<file path="src/rtl/bytecode_fetch_unit_if.sv">
// Bus bundle between the fetch unit, program memory and the decode stage.
// The master side is the fetch unit itself; the slave side is whatever
// surrounds it (memory model plus decode stage).
interface bytecode_fetch_unit_if #(
  parameter int ADDR_W = 16,
  parameter int ARGS   = 2,
  parameter int DEPTH  = 8
);
  localparam int CL_W  = $clog2(ARGS + 2);
  localparam int LVL_W = $clog2(DEPTH + 1);

  logic                mem_rd;
  logic [ADDR_W-1:0]   mem_addr;
  logic [7:0]          mem_data;
  logic [7:0]          op_code;
  logic [8*ARGS-1:0]   args;
  logic                window_valid;
  logic [ADDR_W-1:0]   program_counter;
  logic                consume;
  logic [CL_W-1:0]     consume_len;
  logic                jump;
  logic [ADDR_W-1:0]   jump_target;
  logic [LVL_W-1:0]    level;

  modport master (
    output mem_rd, mem_addr, op_code, args, window_valid, program_counter, level,
    input  mem_data, consume, consume_len, jump, jump_target
  );

  modport slave (
    input  mem_rd, mem_addr, op_code, args, window_valid, program_counter, level,
    output mem_data, consume, consume_len, jump, jump_target
  );
endinterface

</file>
<file path="src/rtl/bytecode_fetch_unit.sv">
// Prefetching instruction front end for the bytecode CPU. Bytes stream from a
// one-cycle synchronous program memory into a small circular byte buffer; the
// decode stage sees the opcode and ARGS argument bytes at program_counter and
// retires a variable number of bytes per cycle or redirects with a jump.
module bytecode_fetch_unit #(
  parameter int ADDR_W = 16,
  parameter int ARGS   = 2,
  parameter int DEPTH  = 8
) (
  input  logic                     clk,
  input  logic                     rst_n,
  bytecode_fetch_unit_if.master    bus
);
  localparam int PTR_W = $clog2(DEPTH);
  localparam int LVL_W = $clog2(DEPTH + 1);
  localparam int CL_W  = $clog2(ARGS + 2);

  localparam logic [LVL_W:0]   OCC_FULL = (LVL_W + 1)'(DEPTH);
  localparam logic [LVL_W-1:0] WIN_NEED = LVL_W'(ARGS + 1);
  localparam logic [CL_W-1:0]  LEN_MAX  = CL_W'(ARGS + 1);

  logic [7:0]        r_buf [DEPTH];
  logic [PTR_W-1:0]  r_head;
  logic [PTR_W-1:0]  r_tail;
  logic [LVL_W-1:0]  r_level;
  logic [ADDR_W-1:0] r_pc;
  logic [ADDR_W-1:0] r_fetchAddr;
  logic              r_inflight;

  logic [LVL_W:0]    w_occupancy;
  logic              w_issue;
  logic              w_write;
  logic              w_windowValid;
  logic              w_accept;
  logic [LVL_W-1:0]  w_retire;
  logic [7:0]        w_opCode;
  logic [8*ARGS-1:0] w_args;

  // Space is reserved for the read still in flight, so the buffer can never
  // overflow. Reads are held off while in reset so mem_rd reads 0 immediately.
  assign w_occupancy   = {1'b0, r_level} + {{LVL_W{1'b0}}, r_inflight};
  assign w_issue       = rst_n && (w_occupancy < OCC_FULL);
  assign w_write       = r_inflight && !bus.jump;
  assign w_windowValid = (r_level >= WIN_NEED);
  assign w_accept      = w_windowValid && bus.consume && !bus.jump &&
                         (bus.consume_len != '0) && (bus.consume_len <= LEN_MAX);
  assign w_retire      = w_accept ? LVL_W'(bus.consume_len) : '0;

  // Window bytes are read straight out of the buffer starting at head,
  // wrapping around the circular storage; zero whenever the window is short.
  always_comb begin
    w_opCode = '0;
    w_args   = '0;
    if (w_windowValid) begin
      w_opCode = r_buf[r_head];
      for (int i = 0; i < ARGS; i++) begin
        w_args[8*i +: 8] = r_buf[r_head + PTR_W'(i + 1)];
      end
    end
  end

  // Returned memory bytes land at tail at the end of their data cycle; data
  // from a read squashed by a jump is dropped here.
  always_ff @(posedge clk or negedge rst_n) begin
    if (!rst_n) begin
      for (int i = 0; i < DEPTH; i++) begin
        r_buf[i] <= '0;
      end
    end else if (w_write) begin
      r_buf[r_tail] <= bus.mem_data;
    end
  end

  // Pointer, level, program counter and fetch address bookkeeping. A jump
  // flushes the buffer by snapping head onto tail and restarts fetching at the
  // target; otherwise retire and fill are applied together.
  always_ff @(posedge clk or negedge rst_n) begin
    if (!rst_n) begin
      r_head      <= '0;
      r_tail      <= '0;
      r_level     <= '0;
      r_pc        <= '0;
      r_fetchAddr <= '0;
      r_inflight  <= 1'b0;
    end else if (bus.jump) begin
      r_head      <= r_tail;
      r_level     <= '0;
      r_pc        <= bus.jump_target;
      r_fetchAddr <= bus.jump_target;
      r_inflight  <= 1'b0;
    end else begin
      r_head      <= r_head + PTR_W'(w_retire);
      r_pc        <= r_pc + ADDR_W'(w_retire);
      r_level     <= r_level - w_retire + {{(LVL_W-1){1'b0}}, w_write};
      r_inflight  <= w_issue;
      if (w_write) begin
        r_tail <= r_tail + PTR_W'(1);
      end
      if (w_issue) begin
        r_fetchAddr <= r_fetchAddr + ADDR_W'(1);
      end
    end
  end

  assign bus.mem_rd          = w_issue;
  assign bus.mem_addr        = r_fetchAddr;
  assign bus.op_code         = w_opCode;
  assign bus.args            = w_args;
  assign bus.window_valid    = w_windowValid;
  assign bus.program_counter = r_pc;
  assign bus.level           = r_level;
endmodule

</file>
<file path="src/flat_wrapper.sv">
// flat-port wrapper written by rule: the top's interface ports become plain ports
module bytecode_fetch_unit_flat 
#(
  parameter int ADDR_W = 16,
  parameter int ARGS   = 2,
  parameter int DEPTH  = 8
)
  (clk, rst_n, bus_mem_rd, bus_mem_addr, bus_op_code, bus_args, bus_window_valid, bus_program_counter, bus_level, bus_mem_data, bus_consume, bus_consume_len, bus_jump, bus_jump_target);
  bytecode_fetch_unit_if #(.ADDR_W(ADDR_W), .ARGS(ARGS), .DEPTH(DEPTH)) bus_i ();
  input  logic clk;
  input  logic rst_n;
  output wire logic [$bits(bus_i.mem_rd)-1:0] bus_mem_rd;
  output wire logic [$bits(bus_i.mem_addr)-1:0] bus_mem_addr;
  output wire logic [$bits(bus_i.op_code)-1:0] bus_op_code;
  output wire logic [$bits(bus_i.args)-1:0] bus_args;
  output wire logic [$bits(bus_i.window_valid)-1:0] bus_window_valid;
  output wire logic [$bits(bus_i.program_counter)-1:0] bus_program_counter;
  output wire logic [$bits(bus_i.level)-1:0] bus_level;
  input wire logic [$bits(bus_i.mem_data)-1:0] bus_mem_data;
  input wire logic [$bits(bus_i.consume)-1:0] bus_consume;
  input wire logic [$bits(bus_i.consume_len)-1:0] bus_consume_len;
  input wire logic [$bits(bus_i.jump)-1:0] bus_jump;
  input wire logic [$bits(bus_i.jump_target)-1:0] bus_jump_target;
  assign bus_mem_rd = bus_i.mem_rd;
  assign bus_mem_addr = bus_i.mem_addr;
  assign bus_op_code = bus_i.op_code;
  assign bus_args = bus_i.args;
  assign bus_window_valid = bus_i.window_valid;
  assign bus_program_counter = bus_i.program_counter;
  assign bus_level = bus_i.level;
  assign bus_i.mem_data = bus_mem_data;
  assign bus_i.consume = bus_consume;
  assign bus_i.consume_len = bus_consume_len;
  assign bus_i.jump = bus_jump;
  assign bus_i.jump_target = bus_jump_target;
  bytecode_fetch_unit #(.ADDR_W(ADDR_W), .ARGS(ARGS), .DEPTH(DEPTH)) u_core (.clk(clk), .rst_n(rst_n), .bus(bus_i));
endmodule
</file>
<file path="config.mk">
export PLATFORM = asap7
export DESIGN_NAME = bytecode_fetch_unit_flat
export DESIGN_NICKNAME = d
export VERILOG_FILES = /design/src/rtl/bytecode_fetch_unit_if.sv /design/src/rtl/bytecode_fetch_unit.sv /design/src/flat_wrapper.sv
export SDC_FILE = /design/constraint.sdc
export NUM_CORES = 1
export LEC_CHECK = 0
export BUFFER_PORTS_ARGS = -buffer_cell BUFx2_ASAP7_75t_R
export CAP_MARGIN = 20
export CORE_MARGIN = 0.5
export CORE_UTILIZATION = 48
export CORNER = WC
export CTS_CLUSTER_DIAMETER = 40
export CTS_CLUSTER_SIZE = 40
export DETAILED_ROUTE_END_ITERATION = 12
export PLACE_DENSITY = 0.66
export SLEW_MARGIN = 25
export SYNTH_ARGS = -nofsm -noshare
export SYNTH_HDL_FRONTEND = slang
export SYNTH_SLANG_ARGS = --single-unit
</file>
<file path="constraint.sdc">
# times in ps, capacitances in fF
create_clock -name clk -period 930 [get_ports clk]
set_input_delay 279 -clock clk [delete_from_list [all_inputs] [get_ports clk]]
set_output_delay 279 -clock clk [all_outputs]
set_load 1 [all_outputs]
</file>
<file path="asap7_excerpts/config.mk">
# Some lines of asap7/config.mk
# The design's config.mk overrides what is set with ?=.
export DONT_USE_CELLS          = *x1p*_ASAP7* *xp*_ASAP7*
export DONT_USE_CELLS          += SDF* ICG*
export PLACE_DENSITY ?= 0.60
export MIN_ROUTING_LAYER       ?= M2
export MIN_CLK_ROUTING_LAYER   ?= M4
export MAX_ROUTING_LAYER       ?= M7
</file>
<file path="asap7_excerpts/tech.lef">
# Some lines of asap7/lef/asap7_tech_1x_201209.lef
LAYER M2
  TYPE ROUTING ;
  DIRECTION HORIZONTAL ;
  WIDTH 0.018 ;
  PITCH 0.045 0.036 ;
END M2
LAYER M3
  TYPE ROUTING ;
  DIRECTION VERTICAL ;
  PITCH 0.036 ;
  WIDTH 0.018 ;
END M3
LAYER M4
  TYPE ROUTING ;
  DIRECTION HORIZONTAL ;
  PITCH 0.048 ;
  WIDTH 0.024 ;
END M4
LAYER M5
  TYPE ROUTING ;
  DIRECTION VERTICAL ;
  PITCH 0.048 ;
  WIDTH 0.024 ;
END M5
LAYER M6
  TYPE ROUTING ;
  DIRECTION HORIZONTAL ;
  PITCH 0.064 ;
  WIDTH 0.032 ;
END M6
LAYER M7
  TYPE ROUTING ;
  DIRECTION VERTICAL ;
  PITCH 0.064 ;
  WIDTH 0.032 ;
  TYPE ROUTING ;
  DIRECTION VERTICAL ;
END M7
# Some lines of asap7/lef/asap7sc7p5t_28_R_1x_220121a.lef
SITE asap7sc7p5t
  CLASS CORE ;
  SIZE 0.054 BY 0.270 ;
END asap7sc7p5t
</file>
<file path="asap7_excerpts/setRC.tcl">
# Some lines of asap7/setRC.tcl
# kohm/um and fF/um, for estimates until the routed wires are extracted.
set_layer_rc -layer M2 -resistance 4.62311E-02 -capacitance 1.84542E-01
set_layer_rc -layer M3 -resistance 3.63251E-02 -capacitance 1.53955E-01
set_layer_rc -layer M4 -resistance 2.03083E-02 -capacitance 1.89434E-01
set_layer_rc -layer M5 -resistance 1.93005E-02 -capacitance 1.71593E-01
set_layer_rc -layer M6 -resistance 1.18619E-02 -capacitance 1.76146E-01
set_layer_rc -layer M7 -resistance 1.25311E-02 -capacitance 1.47030E-01
set_wire_rc -signal -resistance 3.23151E-02 -capacitance 1.73323E-01
set_wire_rc -clock -resistance 5.13971E-02 -capacitance 1.44549E-01
</file>
<file path="asap7_excerpts/cells.lib">
/* An excerpt, not the whole library; the values are those that the flow read. Cells: for some kinds
   of gate, the type with the most instances after synthesis of run 1. It also covers part of the
   worst setup path after layout of run 1. Delay tables are given for some arcs of that path, cut to
   the rows and columns near its slews and loads. Where several tables fit an arc's edges, the
   slowest sets its delay; tables that set no delay on this path are left out. Further tables are
   examples, with their first few index points only. All files have the units and conditions of the
   first. Other cells, attributes and tables are omitted. */
/* asap7/lib/NLDM/asap7sc7p5t_INVBUF_RVT_SS_nldm_220122.lib.gz */
library (asap7sc7p5t_INVBUF_RVT_SS_nldm_211120) {
  delay_model : table_lookup;
  capacitive_load_unit (1,ff);
  leakage_power_unit : "1pW";
  time_unit : "1ps";
  voltage_unit : "1V";
  nom_temperature : 100;
  nom_voltage : 0.63;
  operating_conditions (PVT_0P63V_100C) {
    process : 1;
    temperature : 100;
    voltage : 0.63;
  }
  lu_table_template (delay_template_7x7_x1) {
    variable_1 : input_net_transition;
    variable_2 : total_output_net_capacitance;
  }
  cell (BUFx2_ASAP7_75t_R) {
    area : 0.0729;
    pin (Y) {
      direction : output;
      function : "A";
      timing () {
        related_pin : "A";
        timing_sense : positive_unate;
        timing_type : combinational;
        cell_fall (delay_template_7x7_x1) {
          index_1 ("20, 40");
          index_2 ("1.44, 2.88");
          values ( \
            "32.9584, 37.607", \
            "39.9892, 44.6455" \
          );
        }
      }
    }
    pin (A) {
      direction : input;
      capacitance : 0.5065;
    }
  }
  cell (BUFx5_ASAP7_75t_R) {
    area : 0.11664;
    pin (Y) {
      direction : output;
      function : "A";
      timing () {
        related_pin : "A";
        timing_sense : positive_unate;
        timing_type : combinational;
        cell_fall (delay_template_7x7_x1) {
          index_1 ("20, 40, 80, 160");
          index_2 ("23.04, 46.08");
          values ( \
            "62.7509, 85.7981", \
            "70.1283, 93.1997", \
            "83.3676, 106.416", \
            "102.934, 126.181" \
          );
        }
      }
    }
    pin (A) {
      direction : input;
      capacitance : 0.587514;
    }
  }
  cell (INVx1_ASAP7_75t_R) {
    area : 0.04374;
    leakage_power () {
      value : 707.158;
    }
    pin (Y) {
      direction : output;
      function : "!A";
    }
    pin (A) {
      direction : input;
      capacitance : 0.578766;
    }
  }
}
/* asap7/lib/NLDM/asap7sc7p5t_OA_RVT_SS_nldm_211120.lib.gz */
library (asap7sc7p5t_OA_RVT_SS_nldm_211120) {
  lu_table_template (delay_template_7x7_x1) {
    variable_1 : input_net_transition;
    variable_2 : total_output_net_capacitance;
  }
  cell (OA211x2_ASAP7_75t_R) {
    area : 0.11664;
    pin (Y) {
      direction : output;
      function : "(A1 * B * C) + (A2 * B * C)";
      timing () {
        related_pin : "B";
        timing_sense : positive_unate;
        timing_type : combinational;
        when : "(A1 * A2 * C)";
        cell_fall (delay_template_7x7_x1) {
          index_1 ("10, 20");
          index_2 ("1.44, 2.88");
          values ( \
            "54.3689, 60.5942", \
            "57.5715, 63.7942" \
          );
        }
      }
    }
    pin (A1) {
      direction : input;
      capacitance : 0.452518;
    }
    pin (A2) {
      direction : input;
      capacitance : 0.481403;
    }
    pin (B) {
      direction : input;
      capacitance : 0.364942;
    }
    pin (C) {
      direction : input;
      capacitance : 0.375156;
    }
  }
}
/* asap7/lib/NLDM/asap7sc7p5t_SEQ_RVT_SS_nldm_220123.lib */
library (asap7sc7p5t_SEQ_RVT_SS_nldm_220123) {
  lu_table_template (delay_template_7x7) {
    variable_1 : input_net_transition;
    variable_2 : total_output_net_capacitance;
  }
  power_lut_template (passive_power_template_7x1) {
    variable_1 : input_transition_time;
  }
  cell (DFFASRHQNx1_ASAP7_75t_R) {
    area : 0.37908;
    leakage_power () {
      value : 4004.39;
    }
    pin (QN) {
      direction : output;
      function : "IQN";
      timing () {
        related_pin : "CLK";
        timing_sense : non_unate;
        timing_type : rising_edge;
        cell_fall (delay_template_7x7) {
          index_1 ("40, 80");
          index_2 ("0.72, 1.44, 2.88");
          values ( \
            "92.7843, 102.134, 116.347", \
            "103.8, 113.186, 127.4" \
          );
        }
      }
    }
    pin (CLK) {
      direction : input;
      capacitance : 0.433982;
      internal_power () {
        when : "(!D * !RESETN * !SETN * !QN)";
        rise_power (passive_power_template_7x1) {
          index_1 ("5, 10");
          values ( \
            "0.212268, 0.210696" \
          );
        }
      }
    }
    pin (D) {
      direction : input;
      capacitance : 0.527811;
    }
    pin (RESETN) {
      direction : input;
      capacitance : 0.704025;
    }
    pin (SETN) {
      direction : input;
      capacitance : 1.02641;
    }
    ff (IQN,IQNN) {
      clear : "!SETN";
      clocked_on : "CLK";
      next_state : "!D";
      preset : "!RESETN";
    }
  }
}
/* asap7/lib/NLDM/asap7sc7p5t_SIMPLE_RVT_SS_nldm_211120.lib.gz */
library (asap7sc7p5t_SIMPLE_RVT_SS_nldm_211120) {
  lu_table_template (delay_template_7x7_x1) {
    variable_1 : input_net_transition;
    variable_2 : total_output_net_capacitance;
  }
  cell (NAND2x1_ASAP7_75t_R) {
    area : 0.08748;
    leakage_power () {
      value : 1019.9;
    }
    pin (Y) {
      direction : output;
      function : "(!A) + (!B)";
    }
    pin (A) {
      direction : input;
      capacitance : 0.924899;
    }
    pin (B) {
      direction : input;
      capacitance : 0.924444;
    }
  }
  cell (NOR2x1_ASAP7_75t_R) {
    area : 0.08748;
    pin (Y) {
      direction : output;
      function : "(!A * !B)";
      timing () {
        related_pin : "A";
        timing_sense : negative_unate;
        timing_type : combinational;
        cell_rise (delay_template_7x7_x1) {
          index_1 ("80, 160");
          index_2 ("2.88, 5.76");
          values ( \
            "45.6601, 66.0198", \
            "56.349, 81.5461" \
          );
        }
      }
    }
    pin (A) {
      direction : input;
      capacitance : 0.940205;
    }
    pin (B) {
      direction : input;
      capacitance : 0.955654;
    }
  }
  cell (OR3x1_ASAP7_75t_R) {
    area : 0.08748;
    pin (Y) {
      direction : output;
      function : "(A) + (B) + (C)";
      timing () {
        related_pin : "A";
        timing_sense : positive_unate;
        timing_type : combinational;
        cell_fall (delay_template_7x7_x1) {
          index_1 ("40, 80");
          index_2 ("0.72, 1.44");
          values ( \
            "48.7704, 54.2611", \
            "58.1873, 64.1409" \
          );
        }
      }
    }
    pin (A) {
      direction : input;
      capacitance : 0.549179;
    }
    pin (B) {
      direction : input;
      capacitance : 0.510903;
    }
    pin (C) {
      direction : input;
      capacitance : 0.511424;
    }
  }
  cell (XNOR2x2_ASAP7_75t_R) {
    area : 0.16038;
    pin (Y) {
      direction : output;
      function : "(A * B) + (!A * !B)";
      timing () {
        related_pin : "B";
        timing_sense : negative_unate;
        timing_type : combinational;
        when : "!A";
        cell_fall (delay_template_7x7_x1) {
          index_1 ("80, 160");
          index_2 ("2.88, 5.76, 11.52");
          values ( \
            "74.6678, 83.7015, 99.2027", \
            "86.3606, 95.3609, 110.77" \
          );
        }
      }
    }
    pin (A) {
      direction : input;
      capacitance : 0.902191;
    }
    pin (B) {
      direction : input;
      capacitance : 0.858791;
    }
  }
}
</file>
Word-level counts from Yosys, hierarchy flattened
Index checks and enable logic that the tools add are counted.
{ "classes": {"addsub": 9, "magnitude_cmp": 7, "mux": 21, "bitwise": 5, "reduce_logical": 10} }
{ "op_table": {"columns": ["operator", "count"], "rows": [
  ["binary-select mux 8 bit (select 3 bit)", 3],
  ["bitwise mux 64 bit", 1],
  ["two-way mux 16 bit", 4],
  ["two-way mux 8 bit", 8],
  ["demux 8 bit (select 3 bit)", 1],
  ["adder 16 x 1 -> 16 bit (second input constant)", 1],
  ["adder 16 x 4 -> 16 bit", 1],
  ["greater-or-equal comparator 4 bit (second input constant)", 4],
  ["NOT 3 -> 4 bit", 4],
  ["adder 3 x 1 -> 3 bit (second input constant)", 2],
  ["logical AND 1 bit", 6],
  ["adder 4 x 1 -> 5 bit", 1],
  ["< comparator 5 x 4 -> 1 bit (second input constant)", 1],
  ["adder 4 x 1 -> 4 bit", 1],
  ["greater-or-equal comparator 4 x 2 -> 1 bit (second input constant)", 1],
  ["< comparator 4 x 1 -> 1 bit (second input constant)", 1],
  ["two-way mux 4 bit", 1],
  ["nonzero test 2 bit", 2],
  ["subtractor 4 bit", 1],
  ["adder 3 x 2 -> 3 bit (second input constant)", 1],
  ["adder 3 bit", 1],
  ["two-way mux 3 bit", 1],
  ["two-way mux 2 bit", 1],
  ["AND reduction 2 bit", 1],
  ["3 further kinds", 3]
]} }
{ "totals": {"reg_bits": 107, "input_bits": 30, "output_inout_bits": 62, "wordCells": 66} }

Logic depth before layout (Yosys ltp)
Gate-level depths: netlist of run 1.
{ "logic_depth": {"ltp_word": 8, "ltp_mapped": 12, "ltp_nobuf": 10} }

Worst setup path after synthesis of run 1
OpenSTA, ideal clock, no wires.
{ "synth_timing": {"path_type": "input port to flip-flop", "startpoint": "in bus_jump", "endpoint": "reg u_core.r_pc[10], in the netlist u_core.bus.program_counter[10]", "setup_time_ps": 13.0, "arrival_ps": 769.2, "required_ps": 917.0, "setup_slack_ps": 147.9, "path_stages": 11, "path_buffers": 3, "path_cell_list": "BUFx3 > INVx1 > AND4x1 > BUFx2 > INVx1 > FAx1 > INVx1 > OR4x1 > BUFx2 > OR4x1 > AO221x1"} }
{ "synth_between": {"elab_chain_len": 6} }
{ "synth_lines": {"columns": ["element", "line_no", "text"], "rows": [
  ["start: declaration", "flat_wrapper.sv:22", "input wire logic [$bits(bus_i.jump)-1:0] bus_jump;"],
  ["logical NOT 1 bit", "bytecode_fetch_unit.sv:45", "assign w_accept = w_windowValid && bus.consume && !bus.jump &&"],
  ["logical AND 1 bit (2 in a row)", "bytecode_fetch_unit.sv:45", null],
  ["two-way mux 2 bit", "bytecode_fetch_unit.sv:47", "assign w_retire = w_accept ? LVL_W'(bus.consume_len) : '0;"],
  ["adder 16 x 4 -> 16 bit", "bytecode_fetch_unit.sv:93", "r_pc <= r_pc + ADDR_W'(w_retire);"],
  ["two-way mux 16 bit (*)", "bytecode_fetch_unit.sv:85", "end else if (bus.jump) begin"],
  ["end signal: assignment", "bytecode_fetch_unit.sv:88", "r_pc <= bus.jump_target;"],
  ["end signal: assignment", "bytecode_fetch_unit.sv:93", null],
  ["end: declaration", "bytecode_fetch_unit.sv:26", "logic [ADDR_W-1:0] r_pc;"]
]} }
Mark *: on every way between the ends. The rest lies on a longest branch, timed or not.
A chain may end at the register's enable or synchronous reset.

Worst setup path after layout of run 1
{ "layout_timing": {"startpoint": "reg u_core.r_head[0]", "endpoint": "out bus_args[1]"} }
{ "layout_between": {"elab_chain_len": 6} }
{ "layout_lines": {"columns": ["element", "line_no", "text"], "rows": [
  ["start: declaration", "bytecode_fetch_unit.sv:23", "logic [PTR_W-1:0] r_head;"],
  ["start signal: assignment", "bytecode_fetch_unit.sv:86", "r_head <= r_tail;"],
  ["start signal: assignment", "bytecode_fetch_unit.sv:92", "r_head <= r_head + PTR_W'(w_retire);"],
  ["adder 3 x 1 -> 3 bit", "bytecode_fetch_unit.sv:57", "w_args[8*i +: 8] = r_buf[r_head + PTR_W'(i + 1)];"],
  ["NOT 3 -> 4 bit (not written as such)", "bytecode_fetch_unit.sv:57", null],
  ["binary-select mux 8 bit (select 3 bit)", "bytecode_fetch_unit.sv:57", null],
  ["two-way mux 8 bit (not written as such) (2 in a row)", "bytecode_fetch_unit.sv:57", null],
  ["two-way mux 16 bit", "bytecode_fetch_unit.sv:54", "if (w_windowValid) begin"],
  ["end: declaration", "flat_wrapper.sv:15", "output wire logic [$bits(bus_i.args)-1:0] bus_args;"]
]} }
No other way between the ends. The select of a mux whose other input is x is not followed.

Use of the excerpt's cells after synthesis of run 1
{ "synth_cells_by_type": {"columns": ["cell_type", "count", "total_area_um2"], "rows": [
  ["NAND2x1", 125, 10.935],
  ["DFFASRHQNx1", 107, 40.562],
  ["INVx1", 102, 4.461],
  ["OA211x2", 76, 8.865],
  ["BUFx2", 54, 3.937],
  ["OR3x1", 42, 3.674],
  ["NOR2x1", 28, 2.449],
  ["XNOR2x2", 18, 2.887],
  ["other types (29)", 258, 28.883],
  ["total", 810, 106.653]
]} }

Slew, load and delay along the final worst setup path of run 1
With extracted wires. A load is pins plus wire; the timer also models wire resistance, so a delay can differ from the table's value at that load.
{ "layout_path_start": {"path_type": "flip-flop to output port", "launch_clock_arrival_ps": 99.3} }
{ "layout_arcs": {"columns": ["cell_type", "pins", "edge_in_out", "input_wire_delay_ps", "in_slew_ps", "load_fF", "arc_delay_ps", "t_out_ps"], "rows": [
  ["DFFASRHQNx1", "CLK -> QN", "rise -> fall", 0.0, 49.9, 2.12, 111.5, 210.8],
  ["BUFx5", "A -> Y", "fall -> fall", 0.2, 52.9, 32.17, 75.3, 286.2],
  ["NOR2x1", "A -> Y", "fall -> rise", 3.6, 86.7, 5.31, 63.7, 353.5],
  ["XNOR2x2", "B -> Y", "rise -> fall", 0.2, 92.9, 8.55, 92.3, 446.0],
  ["OR3x1", "A -> Y", "fall -> fall", 1.0, 58.5, 0.66, 52.6, 499.7],
  ["OA211x2", "B -> Y", "fall -> fall", 0.1, 18.8, 1.08, 55.6, 555.4],
  ["BUFx2", "A -> Y", "fall -> fall", 0.2, 22.5, 1.06, 32.6, 588.2]
]} }
{ "layout_path_end": {"arrival_ps": 588.3, "required_ps": 651.0, "setup_slack_ps": 62.7} }

==> impl_metrics.json, run 1 <==
{
  "min_from": "u_core.r_buf[49]",
  "seq_area_sq_um": 40.6,
  "timing.fmax_ghz": 1.15,
  "outcome": "finished clean",
  "wl_m4_um": 241,
  "min_period_ps": 867,
  "areaGrowthSynthToFinish_pct": 13.6,
  "min_to": "u_core.r_buf[49]",
  "drv_slew": 0,
  "worstPathRequired_ps": 651,
  "placedInstanceArea_sq_um": 119,
  "finalClockSkew_ps": 7.89,
  "globalRouteOverflowTotal": 0,
  "die_area_sq_um": 253,
  "syn_area_per_cell_sq_um": 0.132,
  "critPathBufInv": 2,
  "fin_crit_sh_pct": 93.3,
  "rrSetupSlack_ps": 222,
  "die_height_um": 15.9,
  "rsz0062_at_grt": "false",
  "synth_cells": 810,
  "drc": 0,
  "ys_warn_count": 1,
  "wl_m2_um": 972,
  "cts_resized": 0,
  "maxCapViolations": 0,
  "worst_pin_slew_ps": 215,
  "p_per_area_mw_per_mm2": 5060,
  "cts_buffer_depth": 2,
  "utilization_pct": 54.9,
  "max_slew_margin_pct": 32.9,
  "cts_sinks": 107,
  "tns_ps": 0,
  "vias": 8166,
  "clockRootBuffer": "BUFx4",
  "routabilityCongestion": 0.572,
  "htree_levels": 3,
  "seq_area_frac_synth_pct": 38.0,
  "synth_cell_types": 37,
  "final_cell_mix": "NAND2x1, DFFASRHQNx1, TIEHIx1, INVx1, BUFx2",
  "syn_area_sq_um": 107,
  "die_x_um": 15.9,
  "dr_wl_m3_um": 1150,
  "cts_tree": "built",
  "hold_class": "reg2reg",
  "ir_drop_mv": 1.67,
  "worstSkewPairLatency_ps": 101,
  "multi_input_area_sq_um": 56.4,
  "synth-seq-cells": 107,
  "grt_pass1_wl_um": 3720,
  "nNetsFinal": 1015,
  "critical_path_class": "reg2out",
  "grt_usage_pct": 11.7,
  "crit_slowest_cell": "DFFASRHQNx1",
  "r2r.worst_path.cells": 8,
  "fill_cells": 1235,
  "drive_gt1_share_pct": 36.9,
  "arrival_ps": 588,
  "grt_pass1_vias": 7174,
  "r2r-start": "u_core.bus.level[0]",
  "start_util_pct": 48.4,
  "fin_total_pwr_w": 0.000613,
  "fin_cells": 1096,
  "critPathLaunchType": "flip-flop",
  "post_cts.repair.setup_buffers": 0,
  "end_kind": "output port",
  "detailed_place_hpwl_um": 1680,
  "critical-path-top-delay-family": "simple AND/OR/NAND/NOR gates",
  "p_leak_nw": 1100,
  "setup_viol": 0,
  "ant_nets": 0,
  "dpl.cell_count": 1078,
  "cts_buffers": 9,
  "holdPathStages": 2,
  "crit_cells": 6,
  "hold_buffers": 0,
  "fp-row-count": 55,
  "path_max_fanout": 44,
  "finalHoldViolations": 0,
  "wirelength_um": 2400,
  "core_area_sq_um": 221,
  "vias_per_cell": 7.45,
  "mostFrequentLayoutCell": "NAND2x1",
  "r2r-end": "u_core.bus.program_counter[10]",
  "firstDrtPassIters": 4,
  "grt_max_degree": 73,
  "drt_iter0_drc": 229,
  "io_pins": 92,
  "slowest_delay_ps": 111,
  "clk_pin_slew_ps": 51,
  "io_buffer_count": 91,
  "num_antenna_cells": 0,
  "avgRoutedWirePerCell_um": 2.19,
  "cp_cell_sequence": "BUFx5, NOR2x1, XNOR2x2, OR3x1, OA211x2, BUFx2",
  "final_area_sq_um": 121
}
synthesized netlist by cell type, drive strengths merged:
master | count | area share [%]
AND2 | 22 | 1.8
AND3 | 13 | 1.1
AND4 | 6 | 0.57
AND5 | 12 | 1.3
AO21 | 26 | 2.1
AO22 | 12 | 1.5
AO221 | 7 | 0.96
AO222 | 4 | 0.66
AO31 | 6 | 1.3
AO32 | 1 | 0.11
AOI21 | 3 | 0.33
AOI211 | 3 | 0.49
BUF | 65 | 4.8
DFFASRHQN | 107 | 38
FA | 4 | 0.77
INV | 103 | 4.3
NAND2 | 126 | 10
NOR2 | 28 | 2.3
NOR3 | 2 | 0.30
OA21 | 80 | 7.7
OA211 | 76 | 8.3
OA31 | 2 | 0.41
OA33 | 7 | 0.96
OAI21 | 7 | 0.77
OR2 | 8 | 0.66
OR3 | 42 | 3.4
OR4 | 14 | 1.4
OR5 | 3 | 0.33
TIEHI | 1 | 0.041
XNOR2 | 18 | 2.7
XOR2 | 2 | 0.30
metal layers:
metal	global-route usage [%]	vias up	share of wire [%]
M3	22.9	505	48
M7	0	-	0
M2	30.4	4596	40
M6	0	0	0
M1	-	3015	-
M4	2.03	50	10
M5	2.23	0	1.5
state kept, by name, indices dropped and copies added (netlist names):
register and cells:
u_core.bus.level 4, u_core.bus.mem_addr 16, u_core.r_tail 3, u_core.r_buf 64, u_core.r_inflight 1, u_core.r_head 3, u_core.bus.program_counter 16
power by group:
| part | internal [W] | total, W | switching [W] |
|---|---|---|---|
| Clock | 0.0000199 | 0.0000592 | 0.0000393 |
| Combinational | 0.000194 | 0.000348 | 0.000154 |
| Sequential | 0.000160 | 0.000205 | 0.0000446 |
| Total | 0.000374 | 0.000613 | 0.000238 |
metrics by stage:
stage	hold slack, ps	setup WS, ps
after global routing	105	35.6
final	103	62.7
after global placement	103	118
after floorplan	100	148
after detailed placement	102	112
after CTS	102	55.0
cell type report:
type | count | area share [%]
clock buffer | 10 | 0.903
sequential | 107 | 33.5
clock inverter | 6 | 0.819
timing repair buffer | 119 | 7.97
inverter | 103 | 3.76
tap | 110 | 2.65
multi-input combinational | 534 | 46.6
tie | 107 | 3.86
kinds of logic (layout without fill, tap and decap cells):
logic type | count (synthesis) | in the layout | share of synthesized area [%]
xor+xnor | 20 | 20 | 3.01
flops | 107 | 107 | 38.0
simple gates | 276 | 276 | 23.5
compound gates | 234 | 234 | 25.6
other cells | 1 | 107 | 0.0410
fa+ha+maj | 4 | 4 | 0.766
buf+inv | 168 | 238 | 9.06
worst reg2reg max path: stages (launching register included):
cell         delay (ps)
DFFASRHQNx1         138
OA211x2              73
OR4x1               102
OR2x2                57
FAx1                 76
INVx1                39
OR4x1               104
OR4x1                71
AO221x1              45
worst max-delay path by stage:
stage,from,slack [ps],to
after floorplan,bus_jump,148,u_core.bus.program_counter[10]
after global placement,bus_jump,118,u_core.bus.program_counter[13]
after detailed placement,bus_jump,112,u_core.bus.program_counter[13]
after CTS,u_core.r_head[0],55,bus_args[1]
after global routing,u_core.r_head[0],36,bus_args[1]
final,u_core.r_head[0],63,bus_args[1]
Note: power is estimated with default switching activity, not from simulation.
==> run 2: changes to the inputs <==
CORE_MARGIN = 1.5   (was 0.5)
PLACE_DENSITY = 0.79   (was 0.66)
==> run 2 against run 1 <==
Against the previous run:
- clock power is 1% higher
- via count hardly changed
- register-to-register slack better by 6 ps
- clock skew is 1.1 ps lower
- fmax hardly changed
- non-clock buffer count is 2 higher
- flip-flop and latch count stayed put
- setup slack worse by 0.79 ps
- clock-buffer cell count is 2 higher
- global-route usage is 2.6 points lower
- critical path type unchanged
- largest cell class unchanged
- largest power group unchanged
==> impl_metrics.json, run 2 (synthesized netlist as in run 1, its figures left out) <==
{
  "core_area_sq_um": 217,
  "areaGrowthSynthToFinish_pct": 13.9,
  "combPwrFrac_pct": 56.9,
  "cts_buffer_depth": 2,
  "path_max_fanout": 53,
  "hold_buffers": 0,
  "r2r.worst_path.cells": 8,
  "outcome": "finished clean",
  "worstPathRequired_ps": 651,
  "htree_levels": 3,
  "drc": 0,
  "drive_gt1_share_pct": 37.0,
  "critPathLaunchType": "flip-flop",
  "setup_ws_ps": 61.9,
  "final_area_sq_um": 121,
  "ant_nets": 0,
  "fin_total_pwr_w": 0.000616,
  "fin_crit_sh_pct": 93.3,
  "min_period_ps": 868,
  "fp-row-count": 54,
  "worst_pin_slew_ps": 237,
  "wl_m2_um": 865,
  "avgRoutedWirePerCell_um": 2.22,
  "p_sw_share_pct": 38.4,
  "fill_cells": 1126,
  "die_x_um": 17.9,
  "startpoint": "u_core.r_head[1]",
  "hold_class": "reg2reg",
  "num_antenna_cells": 0,
  "nNetsFinal": 1017,
  "end_kind": "output port",
  "drv_slew": 0,
  "final_cell_mix": "NAND2x1, DFFASRHQNx1, TIEHIx1, INVx1, BUFx2",
  "place_ws_ps": 104,
  "grt_max_degree": 59,
  "largest_reg_flops": 64,
  "internal_power_w": 0.000379,
  "dr_wl_m3_um": 1160,
  "finalHoldViolations": 0,
  "die_height_um": 17.9,
  "max_flop_register": "u_core.r_buf",
  "post_cts.repair.setup_buffers": 0,
  "rsz0062_at_grt": "false",
  "critical_path_class": "reg2out",
  "placedInstanceArea_sq_um": 118,
  "max_slew_margin_pct": 26.1,
  "tns_ps": 0,
  "maxCapViolations": 0,
  "mostFrequentLayoutCell": "NAND2x1",
  "cts_tree": "built",
  "holdPathStages": 2,
  "clockRootBuffer": "BUFx4",
  "dpl.cell_count": 1072,
  "firstDrtPassIters": 4,
  "wirelength_um": 2440,
  "worstSkewPairLatency_ps": 100,
  "seq_power_share_pct": 33.4,
  "detailed_place_hpwl_um": 1760,
  "wl_m4_um": 356,
  "grt_pass1_vias": 7329,
  "slowest_delay_ps": 121,
  "p_clk_share_pct": 9.7,
  "crit_slowest_cell": "DFFASRHQNx1",
  "critical-path-top-delay-family": "buffers and inverters",
  "p_per_area_mw_per_mm2": 5070,
  "crit_cells": 5,
  "timing.fmax_ghz": 1.15,
  "vias": 8173,
  "cp_cell_sequence": "BUFx3, AND2x2, OA211x2, OA33x2, BUFx2",
  "cts_buffers": 9,
  "rrSetupSlack_ps": 228,
  "min_from": "u_core.r_buf[23]",
  "p_sw_w": 0.000236,
  "cts_resized": 0,
  "clk_pin_slew_ps": 47,
  "fin_cells": 1096,
  "cts_sinks": 107,
  "arrival_ps": 589,
  "io_pins": 92,
  "finalClockSkew_ps": 6.84,
  "critPathBufInv": 2,
  "die_area_sq_um": 321,
  "vias_per_cell": 7.46,
  "io_buffer_count": 91,
  "start_util_pct": 49.3,
  "ir_drop_mv": 1.82,
  "globalRouteOverflowTotal": 0,
  "drt_iter0_drc": 222,
  "p_leak_nw": 1120,
  "grt_pass1_wl_um": 3800,
  "routabilityCongestion": 0.576,
  "grt_usage_pct": 9.08,
  "r2r-start": "u_core.bus.level[0]",
  "setup_viol": 0
}
## run 2: final timing paths
check,endpoint
max,bus_op_code[2]
min,u_core.r_buf[23]
max reg2reg,u_core.bus.program_counter[13]
min reg2reg,u_core.r_buf[23]
max in group asynchronous,u_core.r_head[2]
min in group asynchronous,u_core.r_buf[27]
## run 2: worst min-delay path, delay by kind of cell (launching register included)
kind | cells | cell delay (ps)
DFF | 1 | 94
and+or+nand+nor | 1 | 17
AOI/OAI and AO/OA | 1 | 23
## run 2: layout make-up
type | instances | area (sq um) | share of cell area, %
clock buffer | 12 | 1.40 | 1.15
clock inverter | 4 | 0.379 | 0.312
inverter | 103 | 4.55 | 3.75
multi-input combinational | 534 | 56.4 | 46.4
sequential | 107 | 40.6 | 33.4
tap | 108 | 3.15 | 2.59
tie | 107 | 4.68 | 3.85
timing repair buffer | 121 | 10.3 | 8.51
## run 2: stage by stage
step | utilization (%) | hold WS, ps
floorplan | - | 100
global placement | 54.0 | 103
detailed placement | 54.7 | 103
CTS | 55.5 | 102
global route | 56.1 | 104
finish | 56.1 | 102
## run 2: power groups by stage
stage / registers, W / logic [W] / clock network, W
finish: 0.000205 / 0.000350 / 0.0000600
global route: 0.000209 / 0.000368 / 0.0000641
CTS: 0.000205 / 0.000348 / 0.0000603
detailed placement: 0.000208 / 0.000347 / 0
global placement: 0.000208 / 0.000343 / 0
floorplan: 0.000201 / 0.000298 / 0
## run 2: routing by layer
layer / share of wire (%) / GRT usage [%]
M7: 0 / 0
M5: 2.5 / 2.35
M4: 15 / 2.96
M6: 0 / 0
M3: 47 / 17.4
M2: 35 / 21.8
==> run 3: changes to the inputs <==
CORE_UTILIZATION = 45   (was 48)
PLACE_DENSITY = 0.76   (was 0.79)
clock period = 960 ps   (was 930 ps; I/O delays follow)
==> run 3 against run 2 <==
Against the previous run:
- largest power group unchanged
- critical path type unchanged
- core utilization down 3.6 points
- sequential share of layout area fell by 0.076 points
- routed wire length decreased by 0.49%
- setup slack improved by 2.5 ps
- clock power decreased by 11%
- highest routed layer unchanged
==> impl_metrics.json, run 3 (synthesized netlist as in run 1, its figures left out) <==
{
  "detailed_place_hpwl_um": 1730,
  "max_slew_margin_pct": 27.8,
  "p_sw_share_pct": 38.6,
  "critPathBufInv": 2,
  "htree_levels": 3,
  "post_cts.repair.setup_buffers": 0,
  "rsz0062_at_grt": "false",
  "finalHoldViolations": 0,
  "largest_reg_flops": 64,
  "end_kind": "output port",
  "drive_gt1_share_pct": 37.3,
  "seq_area_sq_um": 40.6,
  "startpoint": "u_core.r_head[0]",
  "arrival_ps": 608,
  "critPathLaunchType": "flip-flop",
  "hold_class": "reg2reg",
  "grt_pass1_wl_um": 3800,
  "tns_ps": 0,
  "cts_buffer_depth": 2,
  "crit_slowest_cell": "DFFASRHQNx1",
  "io_buffer_count": 91,
  "io_pins": 92,
  "slowest_delay_ps": 137,
  "drt_iter0_drc": 182,
  "die_x_um": 18.4,
  "fin_crit_sh_pct": 93.3,
  "vias": 8195,
  "critical_path_class": "reg2out",
  "grt_pass1_vias": 7022,
  "timing.fmax_ghz": 1.12,
  "p_sw_w": 0.000230,
  "cts_sinks": 107,
  "finalClockSkew_ps": 8.37,
  "combPwrFrac_pct": 57.5,
  "cts_buffers": 9,
  "areaGrowthSynthToFinish_pct": 14.1,
  "outcome": "finished clean",
  "r2r-end": "u_core.bus.program_counter[13]",
  "rrSetupSlack_ps": 179,
  "r2r.worst_path.cells": 9,
  "path_max_fanout": 34,
  "worst_pin_slew_ps": 231,
  "ir_drop_mv": 2.01,
  "mostFrequentLayoutCell": "NAND2x1",
  "p_leak_nw": 1120,
  "die_area_sq_um": 338,
  "p_per_area_mw_per_mm2": 4890,
  "worstSkewPairLatency_ps": 100,
  "max_flop_register": "u_core.r_buf",
  "ant_nets": 0,
  "hold_buffers": 0,
  "cts_resized": 0,
  "globalRouteOverflowTotal": 0,
  "grt_usage_pct": 8.58,
  "setup_viol": 0,
  "r2r-start": "u_core.bus.level[0]",
  "drv_slew": 0,
  "clockRootBuffer": "BUFx4",
  "start_util_pct": 46.0,
  "avgRoutedWirePerCell_um": 2.20,
  "num_antenna_cells": 0,
  "cts_tree": "built",
  "routabilityCongestion": 0.574,
  "wirelength_um": 2430,
  "multi_input_area_sq_um": 56.4,
  "core_area_sq_um": 232,
  "crit_cells": 6,
  "maxCapViolations": 0,
  "nNetsFinal": 1021,
  "seq_power_share_pct": 33.5,
  "cp_cell_sequence": "BUFx2, NAND2x1, OA211x2, OR3x1, OA211x2, BUFx2",
  "utilization_pct": 52.5,
  "p_clk_share_pct": 8.9,
  "final_cell_mix": "NAND2x1, DFFASRHQNx1, TIEHIx1, BUFx2, INVx1",
  "drc": 0,
  "min_period_ps": 896,
  "vias_per_cell": 7.42,
  "clk_pin_slew_ps": 46,
  "grt_max_degree": 72,
  "firstDrtPassIters": 4,
  "fill_cells": 1206,
  "crit_path_end": "bus_args[10]",
  "worstPathRequired_ps": 672,
  "critical-path-top-delay-family": "buffers and inverters",
  "die_height_um": 18.4,
  "fp-row-count": 56,
  "internal_power_w": 0.000364
}
## run 3: changes by cell type in the layout (fill, tap and decap cells not counted)
cell and change:
BUFx12 -1, INVx3 +1, BUFx4f -3, BUFx6f +1
BUFx2 +3, BUFx12f +2, INVx5 -1, BUFx5 +1
INVx6 +1, BUFx10 -3, BUFx3 +3
## run 3: stage by stage
| stage | hold WS (ps) | instance area, sq um | instances | power, W | worst slack, ps |
|---|---|---|---|---|---|
| 6_report | 102 | 122 | 1104 | 0.000595 | 64.5 |
| 5_1_grt | 105 | 122 | 1104 | 0.000620 | 38.3 |
| 2_1_floorplan | 100 | 111 | 916 | 0.000484 | 169 |
| 3_3_place_gp | 103 | 117 | 1067 | 0.000535 | 146 |
| 4_1_cts | 103 | 120 | 1094 | 0.000590 | 59.8 |
| 3_5_place_dp | 103 | 118 | 1078 | 0.000538 | 142 |
## run 3: power by group through the flow
| stage | sequential [W] | clock [W] | combinational [W] |
|---|---|---|---|
| after floorplan | 0.000195 | 0 | 0.000289 |
| after global placement | 0.000202 | 0 | 0.000333 |
| after detailed placement | 0.000202 | 0 | 0.000336 |
| after CTS | 0.000199 | 0.0000535 | 0.000337 |
| after global routing | 0.000203 | 0.0000566 | 0.000360 |
| final | 0.000200 | 0.0000531 | 0.000342 |
## run 3: worst min path at each step
| stage | end | cells after the start | startpoint |
|---|---|---|---|
| detailed placement | u_core.r_buf[1] | 2 | u_core.r_buf[1] |
| global route | u_core.r_buf[35] | 2 | u_core.r_buf[35] |
| floorplan | u_core.r_buf[1] | 2 | u_core.r_buf[1] |
| CTS | u_core.r_buf[2] | 2 | u_core.r_buf[2] |
| finish | u_core.r_buf[52] | 2 | u_core.r_buf[52] |
| global placement | u_core.r_buf[2] | 2 | u_core.r_buf[2] |
## run 3: cell type report
cell class | instances | share of cell area [%]
multi-input combinational | 534 | 46.3
sequential | 107 | 33.3
timing repair buffer | 125 | 8.83
tie | 107 | 3.85
inverter | 103 | 3.74
tap | 112 | 2.68
clock buffer | 11 | 0.874
clock inverter | 5 | 0.383
## run 3: worst min-delay path, cell delays in order (launching register included)
cell	delay, ps
DFFASRHQNx1	92
NAND2x1	17
OA21x2	24
## run 3: per-layer routing
metal	global-route usage (%)	routed length, um	vias up	share of wire [%]
M1	-	-	3027	-
M2	22.3	930	4544	38
M3	15.6	1120	581	46
M4	2.38	325	43	13
M5	1.96	51	0	2.1
M6	0	0	0	0
M7	0	0	-	0
